`src/rtl/hdmi_capture.sv`:
```
// hdmi_capture: video-input receiver; measures line/frame geometry, locks, decimates into framebuffer writes.
// Define HDMI_CAPTURE_LOCK_EN to enable the SEARCH/MEASURE/LOCKED geometry lock machine.
module hdmi_capture #(
    parameter int WIDTH  = 640,
    parameter int HEIGHT = 480,
    parameter int XDIV   = 2,
    parameter int YDIV   = 2
) (
    input  logic        clock25,
    input  logic        reset,
    input  logic        vid_de,
    input  logic        vid_hs,
    input  logic        vid_vs,
    input  logic [23:0] vid_d,
    output logic        wr_en,
    output logic [11:0] wr_x,
    output logic [11:0] wr_y,
    output logic [23:0] wr_rgb,
    output logic        frame_start,
    output logic        locked,
    output logic [11:0] meas_width,
    output logic [11:0] meas_height,
    output logic        geometry_err
);
    localparam int          XSH      = $clog2(XDIV);
    localparam int          YSH      = $clog2(YDIV);
    localparam logic [11:0] LINE_PX  = 12'(WIDTH * XDIV);
    localparam logic [12:0] WIDTH_L  = 13'(WIDTH);
    localparam logic [12:0] HEIGHT_L = 13'(HEIGHT);
    localparam logic [2:0]  XSUB_MAX = 3'(XDIV - 1);
    localparam logic [2:0]  YSUB_MAX = 3'(YDIV - 1);
    localparam logic [11:0] CNT_MAX  = '1;
`ifdef HDMI_CAPTURE_LOCK_EN
    localparam logic [11:0] FRAME_LN = 12'(HEIGHT * YDIV);

    typedef enum logic [1:0] {SEARCH, MEASURE, LOCKED} state_e;
`else
    typedef enum logic [1:0] {SEARCH, LOCKED} state_e;
`endif

    state_e      state_q, state_d;
    logic        de1_q, de2_q, vs1_q, vs2_q;
    logic [23:0] d1_q;
    logic [11:0] pcnt_q, pcnt_d;
    logic [11:0] lcnt_q, lcnt_d;
    logic [2:0]  xsub_q, xsub_d;
    logic [2:0]  ysub_q, ysub_d;
    logic        lines_ok_q, lines_ok_d;
    logic [11:0] meas_w_q, meas_w_d;
    logic [11:0] meas_h_q, meas_h_d;
    logic        gerr_q, gerr_d;
    logic        wr_en_q, wr_en_d;
    logic [11:0] wr_x_q, wr_x_d;
    logic [11:0] wr_y_q, wr_y_d;
    logic [23:0] wr_rgb_q, wr_rgb_d;
    logic        fs_q, fs_d;

    logic        de_rise, de_fall, vs_rise;
    logic [11:0] pix_idx, pix_x, pix_y;
    logic [2:0]  pix_xsub;
    logic [11:0] lcnt_inc, lcnt_eff;
    logic        line_bad, ok_eff, keep;
    logic        unused_hs;

    assign unused_hs = vid_hs;

    // Counters hold "seen so far" values; the pixel in stage 1 uses index 0 on a DE rise.
    always_comb begin
        de_rise  = de1_q & ~de2_q;
        de_fall  = ~de1_q & de2_q;
        vs_rise  = vs1_q & ~vs2_q;
        pix_idx  = de_rise ? '0 : pcnt_q;
        pix_xsub = de_rise ? '0 : xsub_q;
        pix_x    = pix_idx >> XSH;
        pix_y    = lcnt_q >> YSH;
        lcnt_inc = (lcnt_q == CNT_MAX) ? lcnt_q : lcnt_q + 12'd1;
        line_bad = de_fall && (pcnt_q != LINE_PX);
        lcnt_eff = de_fall ? lcnt_inc : lcnt_q;
        ok_eff   = lines_ok_q & ~line_bad;

        pcnt_d     = pcnt_q;
        xsub_d     = xsub_q;
        lcnt_d     = lcnt_q;
        ysub_d     = ysub_q;
        lines_ok_d = lines_ok_q;
        meas_w_d   = meas_w_q;
        meas_h_d   = meas_h_q;

        if (de1_q) begin
            pcnt_d = (pix_idx == CNT_MAX) ? pix_idx : pix_idx + 12'd1;
            xsub_d = (pix_xsub == XSUB_MAX) ? '0 : pix_xsub + 3'd1;
        end
        if (de_fall) begin
            meas_w_d   = pcnt_q;
            lcnt_d     = lcnt_inc;
            ysub_d     = (ysub_q == YSUB_MAX) ? '0 : ysub_q + 3'd1;
            lines_ok_d = ok_eff;
        end
        // A line ending in the same cycle is already folded into lcnt_eff/ok_eff.
        if (vs_rise) begin
            meas_h_d   = lcnt_eff;
            lcnt_d     = '0;
            ysub_d     = '0;
            xsub_d     = '0;
            lines_ok_d = 1'b1;
        end
    end

    always_comb begin
        keep = (state_q == LOCKED) && de1_q && (pix_xsub == '0) && (ysub_q == '0)
               && ({1'b0, pix_x} < WIDTH_L) && ({1'b0, pix_y} < HEIGHT_L);
        wr_en_d  = keep;
        fs_d     = keep && (pix_x == '0) && (pix_y == '0);
        wr_x_d   = keep ? pix_x : wr_x_q;
        wr_y_d   = keep ? pix_y : wr_y_q;
        wr_rgb_d = keep ? d1_q  : wr_rgb_q;
    end

    always_comb begin
        state_d = state_q;
        gerr_d  = 1'b0;
`ifdef HDMI_CAPTURE_LOCK_EN
        case (state_q)
            SEARCH:  if (vs_rise) state_d = MEASURE;
            MEASURE: if (vs_rise && (lcnt_eff == FRAME_LN) && ok_eff) state_d = LOCKED;
            LOCKED: begin
                if (line_bad || (vs_rise && (lcnt_eff != FRAME_LN))) begin
                    state_d = MEASURE;
                    gerr_d  = 1'b1;
                end
            end
            default: state_d = SEARCH;
        endcase
`else
        if ((state_q == SEARCH) && vs_rise) state_d = LOCKED;
`endif
    end

    always_ff @(posedge clock25 or posedge reset) begin
        if (reset) begin
            state_q    <= SEARCH;
            de1_q      <= 1'b0;
            de2_q      <= 1'b0;
            vs1_q      <= 1'b0;
            vs2_q      <= 1'b0;
            d1_q       <= '0;
            pcnt_q     <= '0;
            lcnt_q     <= '0;
            xsub_q     <= '0;
            ysub_q     <= '0;
            lines_ok_q <= 1'b0;
            meas_w_q   <= '0;
            meas_h_q   <= '0;
            gerr_q     <= 1'b0;
            wr_en_q    <= 1'b0;
            wr_x_q     <= '0;
            wr_y_q     <= '0;
            wr_rgb_q   <= '0;
            fs_q       <= 1'b0;
        end else begin
            state_q    <= state_d;
            de1_q      <= vid_de;
            de2_q      <= de1_q;
            vs1_q      <= vid_vs;
            vs2_q      <= vs1_q;
            d1_q       <= vid_d;
            pcnt_q     <= pcnt_d;
            lcnt_q     <= lcnt_d;
            xsub_q     <= xsub_d;
            ysub_q     <= ysub_d;
            lines_ok_q <= lines_ok_d;
            meas_w_q   <= meas_w_d;
            meas_h_q   <= meas_h_d;
            gerr_q     <= gerr_d;
            wr_en_q    <= wr_en_d;
            wr_x_q     <= wr_x_d;
            wr_y_q     <= wr_y_d;
            wr_rgb_q   <= wr_rgb_d;
            fs_q       <= fs_d;
        end
    end

    assign wr_en        = wr_en_q;
    assign wr_x         = wr_x_q;
    assign wr_y         = wr_y_q;
    assign wr_rgb       = wr_rgb_q;
    assign frame_start  = fs_q;
    assign locked       = (state_q == LOCKED);
    assign meas_width   = meas_w_q;
    assign meas_height  = meas_h_q;
    assign geometry_err = gerr_q;
endmodule

```
`config.mk`:
```
export PLATFORM = asap7
export DESIGN_NAME = hdmi_capture
export DESIGN_NICKNAME = d
export VERILOG_FILES = /design/src/rtl/hdmi_capture.sv
export SDC_FILE = /design/constraint.sdc
export NUM_CORES = 1
export LEC_CHECK = 0
export ABC_AREA = 1
export BUFFER_PORTS_ARGS = -buffer_cell BUFx4_ASAP7_75t_R
export CORE_MARGIN = 0.75
export CORE_UTILIZATION = 30
export CORNER = BC
export DETAILED_ROUTE_END_ITERATION = 16
export PLACE_DENSITY = 0.6
export SLEW_MARGIN = 5
export SYNTH_ARGS = -nofsm -noshare
export SYNTH_HDL_FRONTEND = slang
export SYNTH_SLANG_ARGS = --single-unit
```
`constraint.sdc`:
```
# times in ps, capacitances in fF
create_clock -name clock25 -period 280 [get_ports clock25]
set_clock_uncertainty 10 [all_clocks]
set_input_delay 56 -clock clock25 [delete_from_list [all_inputs] [get_ports clock25]]
set_output_delay 56 -clock clock25 [all_outputs]
set_load 1 [all_outputs]
```
==> summary by stage, run 1 <==
Synthesis
The simple logic cell fraction of the synthesized area is 0.314. The count of synthesis-stage warnings from yosys is 1. Counting every instance in the synthesized netlist gives about 670. The proportion of register bits with asynchronous set or reset after synthesis is 1.00. By area, the combinational part of the netlist is dominated by simple AND/OR/NAND/NOR gates. After synthesis, the mean cell area works out to ~0.15 um^2. Of the total synthesized cell area, the portion taken by XOR and XNOR cells is 0.0142.

Among all flip-flop cells after synthesis, the most frequent one is DFFASRHQNx1_ASAP7_75t_R. The fraction of the mapped netlist area in compound gates is 0.0886. Of the total synthesized cell area, the portion taken by full adders, half adders and majority gates is 0. Summing every instance area after synthesis gives around 100 um^2. The netlist uses 35 different library cells.

The count of state elements after synthesis is between 100 and 150. For this run, the register share of the synthesized area comes to 0.488.

Worst setup path
Among all stages on the critical path, the largest delay is contributed by DFFASRHQNx1_ASAP7_75t_R. Data arrives at the worst endpoint at 302 ps. The maximum net fanout on the critical path is 25. Traced cell by cell, the critical path runs through INVx6 > NAND2x2 > INVx4 > AO21x2 > OAI21x1 > NOR2x2 > NAND2x2 > BUFx6f > NAND2x2 > NAND2x2. In this run the register-to-register setup slack is between 15 and 20 ps. For this run, the slowest stage of the critical path takes between 50 and 60 ps. The cell family contributing the most delay on the critical path is simple AND/OR/NAND/NOR gates. The critical path is of the flip-flop to flip-flop type.

The count of buffer and inverter cells on the critical path is 3. The category of the worst setup path launch point is a flip-flop. For the worst setup path, the data required time is ~320 ps.

The type of destination of the critical path is a flip-flop. The most frequent cell on the critical path is NAND2x2_ASAP7_75t_R.

Timing
For this run, the top clock speed supported by timing is 3780 MHz. The count of final max-slew check failures is 0. The number of hold-slack violations in the final timing report is 0. The time the worst path needs with I/O delays and setup is roughly 260 ps.

In this run the tightest slew margin relative to its limit is 0.700. For the pin with the worst max-slew slack, the measured transition is around 96 ps. The setup TNS is 0 ps.

Setup repair after global routing left no endpoint under its margin. Setup violations remaining at the end of the flow were counted as 0. Dividing the final minimum period by the clock period gives 0.945.

Clocking
The clock latency on the worst-skew pair is between 60 and 70 ps. The H-tree was split into 4 levels. Buffers inserted during clock tree synthesis total 17. The CTS tree is done. In this run the clock root is driven by a BUFx4_ASAP7_75t_R.

The maximum clock path buffer count is 2. After clock tree synthesis, the clock-pin slew on the worst setup and hold paths is 12 ps. The clock drives 131 sinks.

Route
Once detail routing completed, the nets flagged for antenna violations numbered 0. Detailed routing placed a total of 145 um of wire on M4. For this block, wires on M2 add up to between 700 and 800 um. Routed signal wires occupy layers up through M5. For this block, the initial DRC count from the detailed router was between 100 and 150. Dividing the detail-routed wire length by the instance count gives roughly 1.6 um. The sum of M3 wire segment lengths after detailed routing is 915 um.

The total via count in the routed design is 6289. The number of optimization iterations in the first detailed-route pass is 3. Dividing the detail-routed via count by the number of cells gives 5.65. Wires add up to between 1.5 and 2 mm. After detailed routing, the number of remaining DRC violations is 0.

Worst hold path
The worst hold path belongs to the class input port to asynchronous set/reset pin.

Finish
Across the whole layout, storage elements account for slightly below 50 um^2. Leaving out fill and tap cells, the most frequent cell in the layout is INVx1_ASAP7_75t_R. In the final design database the tool counted 996 nets. The filler cells instantiated in the layout total 1609. The area occupied by multi-input gates is ~42 um^2. The share of post-route cells with drive strength above 1 is 0.320. In the layout the commonest cells are 145 x INVx1_ASAP7_75t_R, 131 x DFFASRHQNx1_ASAP7_75t_R, 131 x TIEHIx1_ASAP7_75t_R, 101 x BUFx4_ASAP7_75t_R, 74 x NAND2x2_ASAP7_75t_R. The number of antenna diodes is 0.

The growth of design area from synthesis to finish is 27.4%. Once layout is complete, the utilization of the core stands at 0.390.

Die
The number of placement rows is 67. The starting density of the core is 0.306. The die covers between 300 and 400 um^2.

In this run the horizontal extent of the chip is about 20 um. 105 I/O pins were placed. In this run the vertical extent of the chip is 19.9 um. The core outline area is 332 um^2.

Outcome
The run finished with clean final reports.

Job
Across the run, the number of max-cap violations was 0.

Placed design
The congestion estimate from routability-driven global placement came to approximately 0.56. The number of buffers inserted by port buffering is 100. Detailed placement finished with a half-perimeter wire length of between 1 and 1.5 mm.

Power and ir drop
Across the VDD grid, the largest voltage drop is 4.26 mV. The cell area power density is about 17000 nW/um^2. The analysis attributes to cell leakage a power of 64.9 nW.

Global route
The largest net degree at the start of global routing is 45. The global-route wire length before repair is around 3 mm. The number of global-route vias before repair is a little over 6000. The all-layer global routing usage is 0.0600. For this run the aggregate overflow at the end of global routing stands at 0.
[flip-flops by register name, summed over array words and instances (netlist names), 3 cells and up]
name / cells
meas_height: 12
wr_rgb: 24
wr_x: 11
lcnt_q: 12
meas_width: 12
wr_y: 11
xsub_q: 3
ysub_q: 3
pcnt_q: 12
d1_q: 24
[Yosys cell counts, drive strengths merged, types with 7 or more instances]
master     number  area, um^2
NOR2           63        5.57
NAND3          47        7.54
DFFASRHQN     131        49.7
AO21           22        1.94
NAND2         133        16.0
OAI21          20        2.33
BUF            28        2.92
AND2           13        1.31
INV           149        6.65
AOI21          23        2.68
AND3            7       0.612
[cell families after synthesis]
| family | Yosys count |
|---|---|
| compound gates | 81 |
| other cells | 2 |
| xor+xnor | 9 |
| flops | 131 |
| simple gates | 272 |
| buf+inv | 177 |
[per-stage QoR]
step                hold WS, ps  instances  worst slack, ps  area (um^2)  power [mW]
floorplan                  24.0        804             30.4          107        1.29
global placement           24.5       1030             24.0          121        1.49
detailed placement         25.4       1030             23.4          121        1.49
CTS                        2.96       1114             20.5          130        2.25
global route              0.631       1114             6.48          130        2.31
finish                     3.10       1114             15.4          130        2.23
[worst paths after layout]
kind	start	end	cells past startpoint
min reg2reg	vs1_q	vs2_q	1
max	de1_q	wr_rgb[4]	10
max in group asynchronous	reset	wr_y[4]	3
min in group clock25	vid_vs	vs1_q	3
min	reset	wr_rgb[19]	2
max reg2reg	de1_q	wr_rgb[4]	10
[power breakdown]
part | internal, mW | switching, mW
Clock | 0.428 | 0.312
Sequential | 0.687 | 0.0542
Combinational | 0.333 | 0.413
[per-layer routing]
layer,vias up,GRT usage
M7,-,0
M6,0,0
M5,0,0.0165
M4,64,0.0226
M3,246,0.121
M2,3514,0.134
M1,2465,-
[cell type report]
class                   count  area share
clock buffers              21      0.0315
clock inverters            11     0.00709
inverters                 149      0.0515
multi-input cells         362       0.327
flip-flops and latches    131       0.383
well taps                 134      0.0302
tie cells                 134      0.0452
repair buffers            172       0.124
[timing repair]
item / CTS / global route
endpoints found under the setup margin: 0 / 0
resized for setup: 0 / 0
hold endpoints to repair: 26 / 0
hold buffers: 52 / 0
setup buffers: 0 / 0
(Power assumes the default switching activity.)
==> run 2, diff against run 1 <==
==> constraint.sdc (replaced) <==
# times in ps, capacitances in fF
create_clock -name clock25 -period 280 [get_ports clock25]
set_clock_uncertainty 10 [all_clocks]
set_input_delay 14 -clock clock25 [delete_from_list [all_inputs] [get_ports clock25]]
set_output_delay 14 -clock clock25 [all_outputs]
set_load 1 [all_outputs]
==> summary by stage, run 2 (synthesis gave the netlist of run 1 again) <==
Clocking
The total clock buffers created by CTS is 17 (unchanged). TritonCTS built the clock tree. The hold buffer count at CTS is 135 (+160%).

The clock latency on the worst-skew pair is 63 ps (about the same). The clock-pin slew on the worst setup and hold paths came to 14 ps (+2 ps). The number of resized instances in the post-cts repair step is 0 (unchanged). The number of buffers inserted by post-CTS setup repair is 0 (unchanged). The number of H-tree levels is 4 (unchanged). The maximum clock path buffer count is 2 (unchanged). The clock net sink count is 131 (unchanged). The cell chosen for the clock root is BUFx4_ASAP7_75t_R.

Worst setup path
STA classifies the critical path endpoint as a flip-flop. By instance count, the cell type seen most on the critical path is NAND2x2_ASAP7_75t_R. The worst endpoint required time is 317 ps (about the same).

The worst path arrival time is 301 ps (about the same). The critical path's top delay family is simple AND/OR/NAND/NOR gates. The critical path goes through INVx6 > NAND2x2 > INVx4 > AO21x2 > OAI21x1 > NOR2x2 > NAND2x2 > BUFx6f > NAND2x2 > NAND2x2. The setup path with the least slack is of type flip-flop to flip-flop. The worst setup path is launched from a flip-flop.

The count of buffer and inverter cells on the critical path is 3 (unchanged). The maximum net fanout on the critical path came to 12 (-52%). The cell at the slowest stage of the critical path is DFFASRHQNx1_ASAP7_75t_R.

The delay of the slowest critical-path stage is 54 ps (about the same).

Finish
The number of antenna diodes was 0 (unchanged). The share of post-route cells with drive strength above 1 is 0.374 (+0.0537). The top cell types in the final layout, fill and taps aside, are 145 x INVx1_ASAP7_75t_R, 137 x BUFx2_ASAP7_75t_R, 131 x DFFASRHQNx1_ASAP7_75t_R, 131 x TIEHIx1_ASAP7_75t_R, 101 x BUFx4_ASAP7_75t_R.

The number of nets at the end of the flow is 1080 (+8.4%). The design area is 136 um^2 (+4.8%). The area occupied by multi-input gates came to 42.4 um^2 (unchanged). The count of filler cells inserted in the layout is 1607 (-0.12%).

The most common cell after layout, fill and taps aside is INVx1_ASAP7_75t_R. The area of all sequential standard cells is 49.7 um^2 (unchanged). Compared with the post-synthesis result, the final layout area differs by 33.5%.

Timing
The time the worst path needs with I/O delays and setup came to 264 ps (-0.440 ps). The setup TNS came to 0 ps (unchanged). The worst max-slew margin expressed relative to the limit is 0.717 (+0.0167). The count of final max-slew check failures is 0 (unchanged). Setup repair after global routing left no endpoint under its margin. The number of hold-slack violations in the final timing report is 0 (unchanged). The final critical-path share of the clock period is 0.943 (-0.00157). The count of final setup violators came to 0 (unchanged). The peak clock frequency supported by timing is 3790 MHz (+0.17%).

The transition time of the tightest slew-check pin is 90.5 ps (-5.34 ps).

Job
The total of max-cap violations is 0 (unchanged).

Route
The number of DRC violations after detailed routing is 0 (unchanged). The sum of M3 wire segment lengths after detailed routing came to 979 um (+7.0%). The initial DRC count is 119 (-12%). The average via count per standard cell is 5.50 (-2.6%). The length of routed wiring on M2 is 734 um (+2.7%). The antenna violation net count after detailed routing is 0 (unchanged).

The final wirelength is 1.93 mm (+5.1%). The total via count in the routed design is 6589 (+4.8%). The number of optimization iterations in the first detailed-route pass is 2 (-1). The wire length per cell is 1.61 um (-2.2%).

The M4 routed wirelength was 154 um (+6.2%).

Placed design
The number of buffers inserted by port buffering came to 100 (unchanged). The detailed-placement wirelength estimate is 1.35 mm (-0.98%). The final weighted congestion in routability-driven placement is 0.549 (-1.4%). The instance area after placement is 121 um^2 (+0.22%).

Global route
The largest net degree at the start of global routing is 45 (unchanged). The number of global-route vias before repair came to 6419 (+6.2%). The remaining global-route overflow is 0 (unchanged). The global-route wire length before repair is 3.16 mm (+5.9%).

The all-layer global routing usage came to 0.0632 (+0.00322).

Die
The die height is 19.9 um (unchanged). The number of placement rows is 67 (unchanged). The core outline area is 332 um^2 (unchanged). The number of ports placed on the die boundary came to 105 (unchanged).

The starting density of the core was 0.306 (unchanged). The die boundary width is 19.9 um (unchanged). The full die area was 396 um^2 (unchanged).

Worst hold path
The path class of the tightest hold or removal check is input port to flip-flop.

Power and ir drop
The cell area power density is 16600 nW/um^2 (-3.7%). The total chip power is 2.25 mW (+0.94%). The maximum vdd ir drop is 5.31 mV (+25%). The leakage power summed over all cells is 69.0 nW (+6.3%).

Outcome
The run finished with clean final reports.
## run 2: cell types whose count changed in the layout (fill, tap and decap cells not counted), sizes merged
cell / change
BUF: +84
## run 2: metrics by stage
step / hold WS (ps) / setup slack [ps] / util / instances
finish: 4.04 / 15.9 / 0.409 / 1198
global route: 0.153 / 6.86 / 0.409 / 1198
CTS: 0.624 / 16.0 / 0.409 / 1198
detailed placement: 10.3 / 20.5 / 0.364 / 1031
global placement: 10.3 / 22.2 / 0.364 / 1031
floorplan: -5.97 / 12.1 / - / 804
## run 2: cell type report
cell class | count | share of cell area
Clock buffer | 21 | 0.0293
Clock inverter | 11 | 0.00687
Inverter | 149 | 0.0492
Multi-Input combinational cell | 362 | 0.312
Sequential cell | 131 | 0.366
Tap cell | 134 | 0.0288
Tie cell | 134 | 0.0432
Timing Repair Buffer | 256 | 0.165
## run 2: worst reg2reg max path, delay by kind of cell, from the launching register on
kind | cells | stage delay, ps
flops | 1 | 54
simple gates | 5 | 93
buf+inv | 3 | 56
compound gates | 2 | 35
## run 2: report_power, final
part / internal, mW / switching, mW / leakage [nW]
combinational: 0.356 / 0.423 / 49.9
clock: 0.417 / 0.311 / 4.44
sequential: 0.687 / 0.0540 / 14.7
total: 1.46 / 0.788 / 69.0
## run 2: per-layer routing
layer / share of wire / up-vias / GRT usage
M7: 0 / - / 0
M6: 0 / 0 / 0
M1: - / 2633 / -
M4: 0.080 / 66 / 0.0217
M2: 0.38 / 3635 / 0.137
M3: 0.51 / 255 / 0.132
M5: 0.030 / 0 / 0.0178
## run 2: worst paths after layout
path | from | endpoint | slack [ps] | cells past startpoint
max in group asynchronous | reset | d1_q[19] | 185 | 7
worst min register to register | vs1_q | vs2_q | 22 | 1
min in group asynchronous | reset | d1_q[1] | 6 | 6
worst max register to register | de1_q | wr_rgb[14] | 16 | 10
worst min-delay path | vid_d[2] | d1_q[2] | 4 | 6
worst max-delay path | de1_q | wr_rgb[14] | 16 | 10
==> run 3, diff against run 2 <==
--- a/config.mk
+++ b/config.mk
@@ -7,11 +7,14 @@
 export LEC_CHECK = 0
 export ABC_AREA = 1
 export BUFFER_PORTS_ARGS = -buffer_cell BUFx4_ASAP7_75t_R
+export CORE_ASPECT_RATIO = 1.4
 export CORE_MARGIN = 0.75
 export CORE_UTILIZATION = 30
 export CORNER = BC
+export CTS_CLUSTER_DIAMETER = 15
 export DETAILED_ROUTE_END_ITERATION = 16
 export PLACE_DENSITY = 0.6
+export REMOVE_ABC_BUFFERS = 1
 export SLEW_MARGIN = 5
 export SYNTH_ARGS = -nofsm -noshare
 export SYNTH_HDL_FRONTEND = slang
==> summary by stage, run 3 (synthesis gave the netlist of run 1 again) <==
Clocking
The cell chosen for the clock root is BUFx8_ASAP7_75t_R. The number of H-tree levels came to 4 (unchanged). The number of buffers inserted by post-CTS setup repair is 0 (unchanged). The clock-pin slew on the worst setup and hold paths was 9 ps (-5 ps). The maximum clock path buffer count is 2 (unchanged). The clock latency on the worst-skew pair came to 61 ps (-2 ps). The total clock buffers created by CTS came to 17 (unchanged). The clock net sink count is 131 (unchanged). The number of resized instances in the post-cts repair step is 0 (unchanged). The CTS tree is done.

Timing
Setup repair after global routing left no endpoint under its margin. The number of hold-slack violations in the final timing report came to 0 (unchanged). The count of final setup violators was 0 (unchanged).

The final critical-path share of the clock period is 0.930 (-0.0134). The count of final max-slew check failures is 0 (unchanged). The time the worst path needs with I/O delays and setup was 260 ps (-3.74 ps). The worst max-slew margin expressed relative to the limit was 0.668 (-0.0490).

The transition time of the tightest slew-check pin is 106 ps (+15.7 ps). The peak clock frequency supported by timing was 3840 MHz (+1.4%).

Placed design
The detailed-placement wirelength estimate is 1.34 mm (-0.81%). The cell total after placement is 1055 (+2.3%). The number of buffers inserted by port buffering is 100 (unchanged). The final weighted congestion in routability-driven placement is 0.526 (-4.2%).

Outcome
The flow ran to the end, and the final reports show no timing, DRC or antenna violations.

Die
The die boundary width came to 17.1 um (-14%). The core outline area is 336 um^2 (+1.1%). The die height is 23.3 um (+17%). The number of ports placed on the die boundary is 105 (unchanged). The starting density of the core is 0.303 (-0.00346). The full die area came to 397 um^2 (+0.20%). The number of placement rows came to 80 (+19%).

Worst setup path
The cell at the slowest stage of the critical path is DFFASRHQNx1_ASAP7_75t_R. The worst endpoint required time is 314 ps (-3 ps). The delay of the slowest critical-path stage was 53 ps (about the same).

The worst register-to-register path begins at de1_q. Walking the worst path, the cells encountered are INVx6 > NAND2x2 > INVx4 > AO21x2 > OAI21x1 > NOR2x2 > NAND2x2 > BUFx6f > NAND2x1 > NAND2x1. The type of destination of the critical path is a flip-flop. The internal reg-to-reg setup slack was 20 ps (+4 ps).

The length in cells of the worst reg-to-reg path is 10 (unchanged). The category of the worst setup path launch point is a flip-flop. The worst path arrival time was 294 ps (-7 ps). The worst setup path category is flip-flop to flip-flop. The maximum net fanout on the critical path is 17 (+5). Tracing the worst setup path back leads to its startpoint at de1_q.

Power and ir drop
The share of total power in combinational logic is 0.310 (-0.036). The total internal power was 1.72 mW (+18%). The clock group share of total power is 0.394 (+0.070). The maximum vdd ir drop is 8.05 mV (+51%). The switching fraction of total power is 0.316 (-0.0345). The leakage power summed over all cells is 71.1 nW (+3.0%). The total chip power is 2.52 mW (+12%).

The net switching component of the power is 0.795 mW (+0.88%). The sequential group share of total power was 0.296 (-0.034). The cell area power density came to 18200 nW/um^2 (+9.7%).

Route
The wire length per cell is 1.58 um (-1.4%). The antenna violation net count after detailed routing is 0 (unchanged). The average via count per standard cell came to 5.40 (-1.9%).

The number of optimization iterations in the first detailed-route pass is 3 (+1). The number of DRC violations after detailed routing is 0 (unchanged). The total via count in the routed design came to 6577 (-0.18%). The initial DRC count came to 127 (+6.7%). The final wirelength was 1.93 mm (+0.31%).

Finish
The share of post-route cells with drive strength above 1 is 0.371 (-0.00296). The number of antenna diodes is 0 (unchanged). The growth of design area from synthesis to finish is 36.2%. The non-filler instance count after layout is 1219 (+1.8%). The most common cell after layout, fill and taps aside is INVx1_ASAP7_75t_R.

The top cell types in the final layout, fill and taps aside, are 145 x INVx1_ASAP7_75t_R, 139 x BUFx2_ASAP7_75t_R, 131 x DFFASRHQNx1_ASAP7_75t_R, 131 x TIEHIx1_ASAP7_75t_R, 100 x BUFx4_ASAP7_75t_R. The number of nets at the end of the flow is 1078 (-0.19%). The count of filler cells inserted in the layout is 1632 (+1.6%).

Global route
The global-route wire length before repair is 3.20 mm (+1.5%). The remaining global-route overflow is 0 (unchanged). The largest net degree at the start of global routing is 48 (+6.7%). The number of global-route vias before repair came to 6644 (+3.5%). The all-layer global routing usage was 0.0645 (+0.00120).

Job
The total of max-cap violations is 0 (unchanged).

Worst hold path
The worst min-delay path class is input port to asynchronous set/reset pin.
run 3: power by group through the flow:
stage,registers [mW],logic [mW],clock network (mW)
floorplan,0.755,0.531,0
global placement,0.754,0.744,0
detailed placement,0.756,0.748,0
CTS,0.746,0.790,1.01
global route,0.750,0.823,1.03
finish,0.745,0.781,0.990
run 3: final cells by class:
cell class	instances	area, um^2	share of cell area
Clock buffer	26	6.65	0.0480
Tap cell	160	4.67	0.0337
Multi-Input combinational cell	362	42.4	0.306
Timing Repair Buffer	254	22.4	0.161
Clock inverter	3	0.219	0.00158
Sequential cell	131	49.7	0.359
Inverter	149	6.68	0.0482
Tie cell	134	5.86	0.0423
run 3: timing repair:
item / in CTS / in global routing
setup endpoints to repair: 0 / 0
hold buffers: 135 / 0
hold endpoints to repair: 58 / 0
run 3: worst paths after layout:
kind	endpoint
worst max-delay path	wr_y[3]
worst min-delay path	de2_q
worst max register to register	wr_y[3]
worst min register to register	vs2_q
max in group asynchronous	state_q[0]
min in group clock25	d1_q[12]
run 3: through the flow:
| step | utilization | instance area, um^2 | setup slack (ps) | hold WS, ps | TNS, ps |
|---|---|---|---|---|---|
| 4_1_cts | 0.412 | 138 | 22.9 | 2.43 | 0 |
| 2_1_floorplan | - | 105 | -282 | -5.97 | -14044 |
| 5_1_grt | 0.412 | 138 | 5.93 | 5.84 | 0 |
| 3_5_place_dp | 0.363 | 122 | 21.5 | 10.3 | 0 |
| 6_report | 0.412 | 138 | 19.6 | 6.72 | 0 |
| 3_3_place_gp | 0.363 | 122 | 23.1 | 10.2 | 0 |
run 3: layer usage:
layer	track usage	wire [um]	vias up
M6	0	0	0
M3	0.142	1070	247
M7	0	0	-
M5	0.0211	67	0
M4	0.0232	120	76
M2	0.127	680	3628
M1	-	-	2626
run 3: critical path, delay by kind of cell (launching register included):
kind | cells | cell delay (ps)
AND/OR/NAND/NOR | 5 | 81
AO/OA/AOI/OAI | 2 | 34
flip-flops | 1 | 53
buffers and inverters | 3 | 54
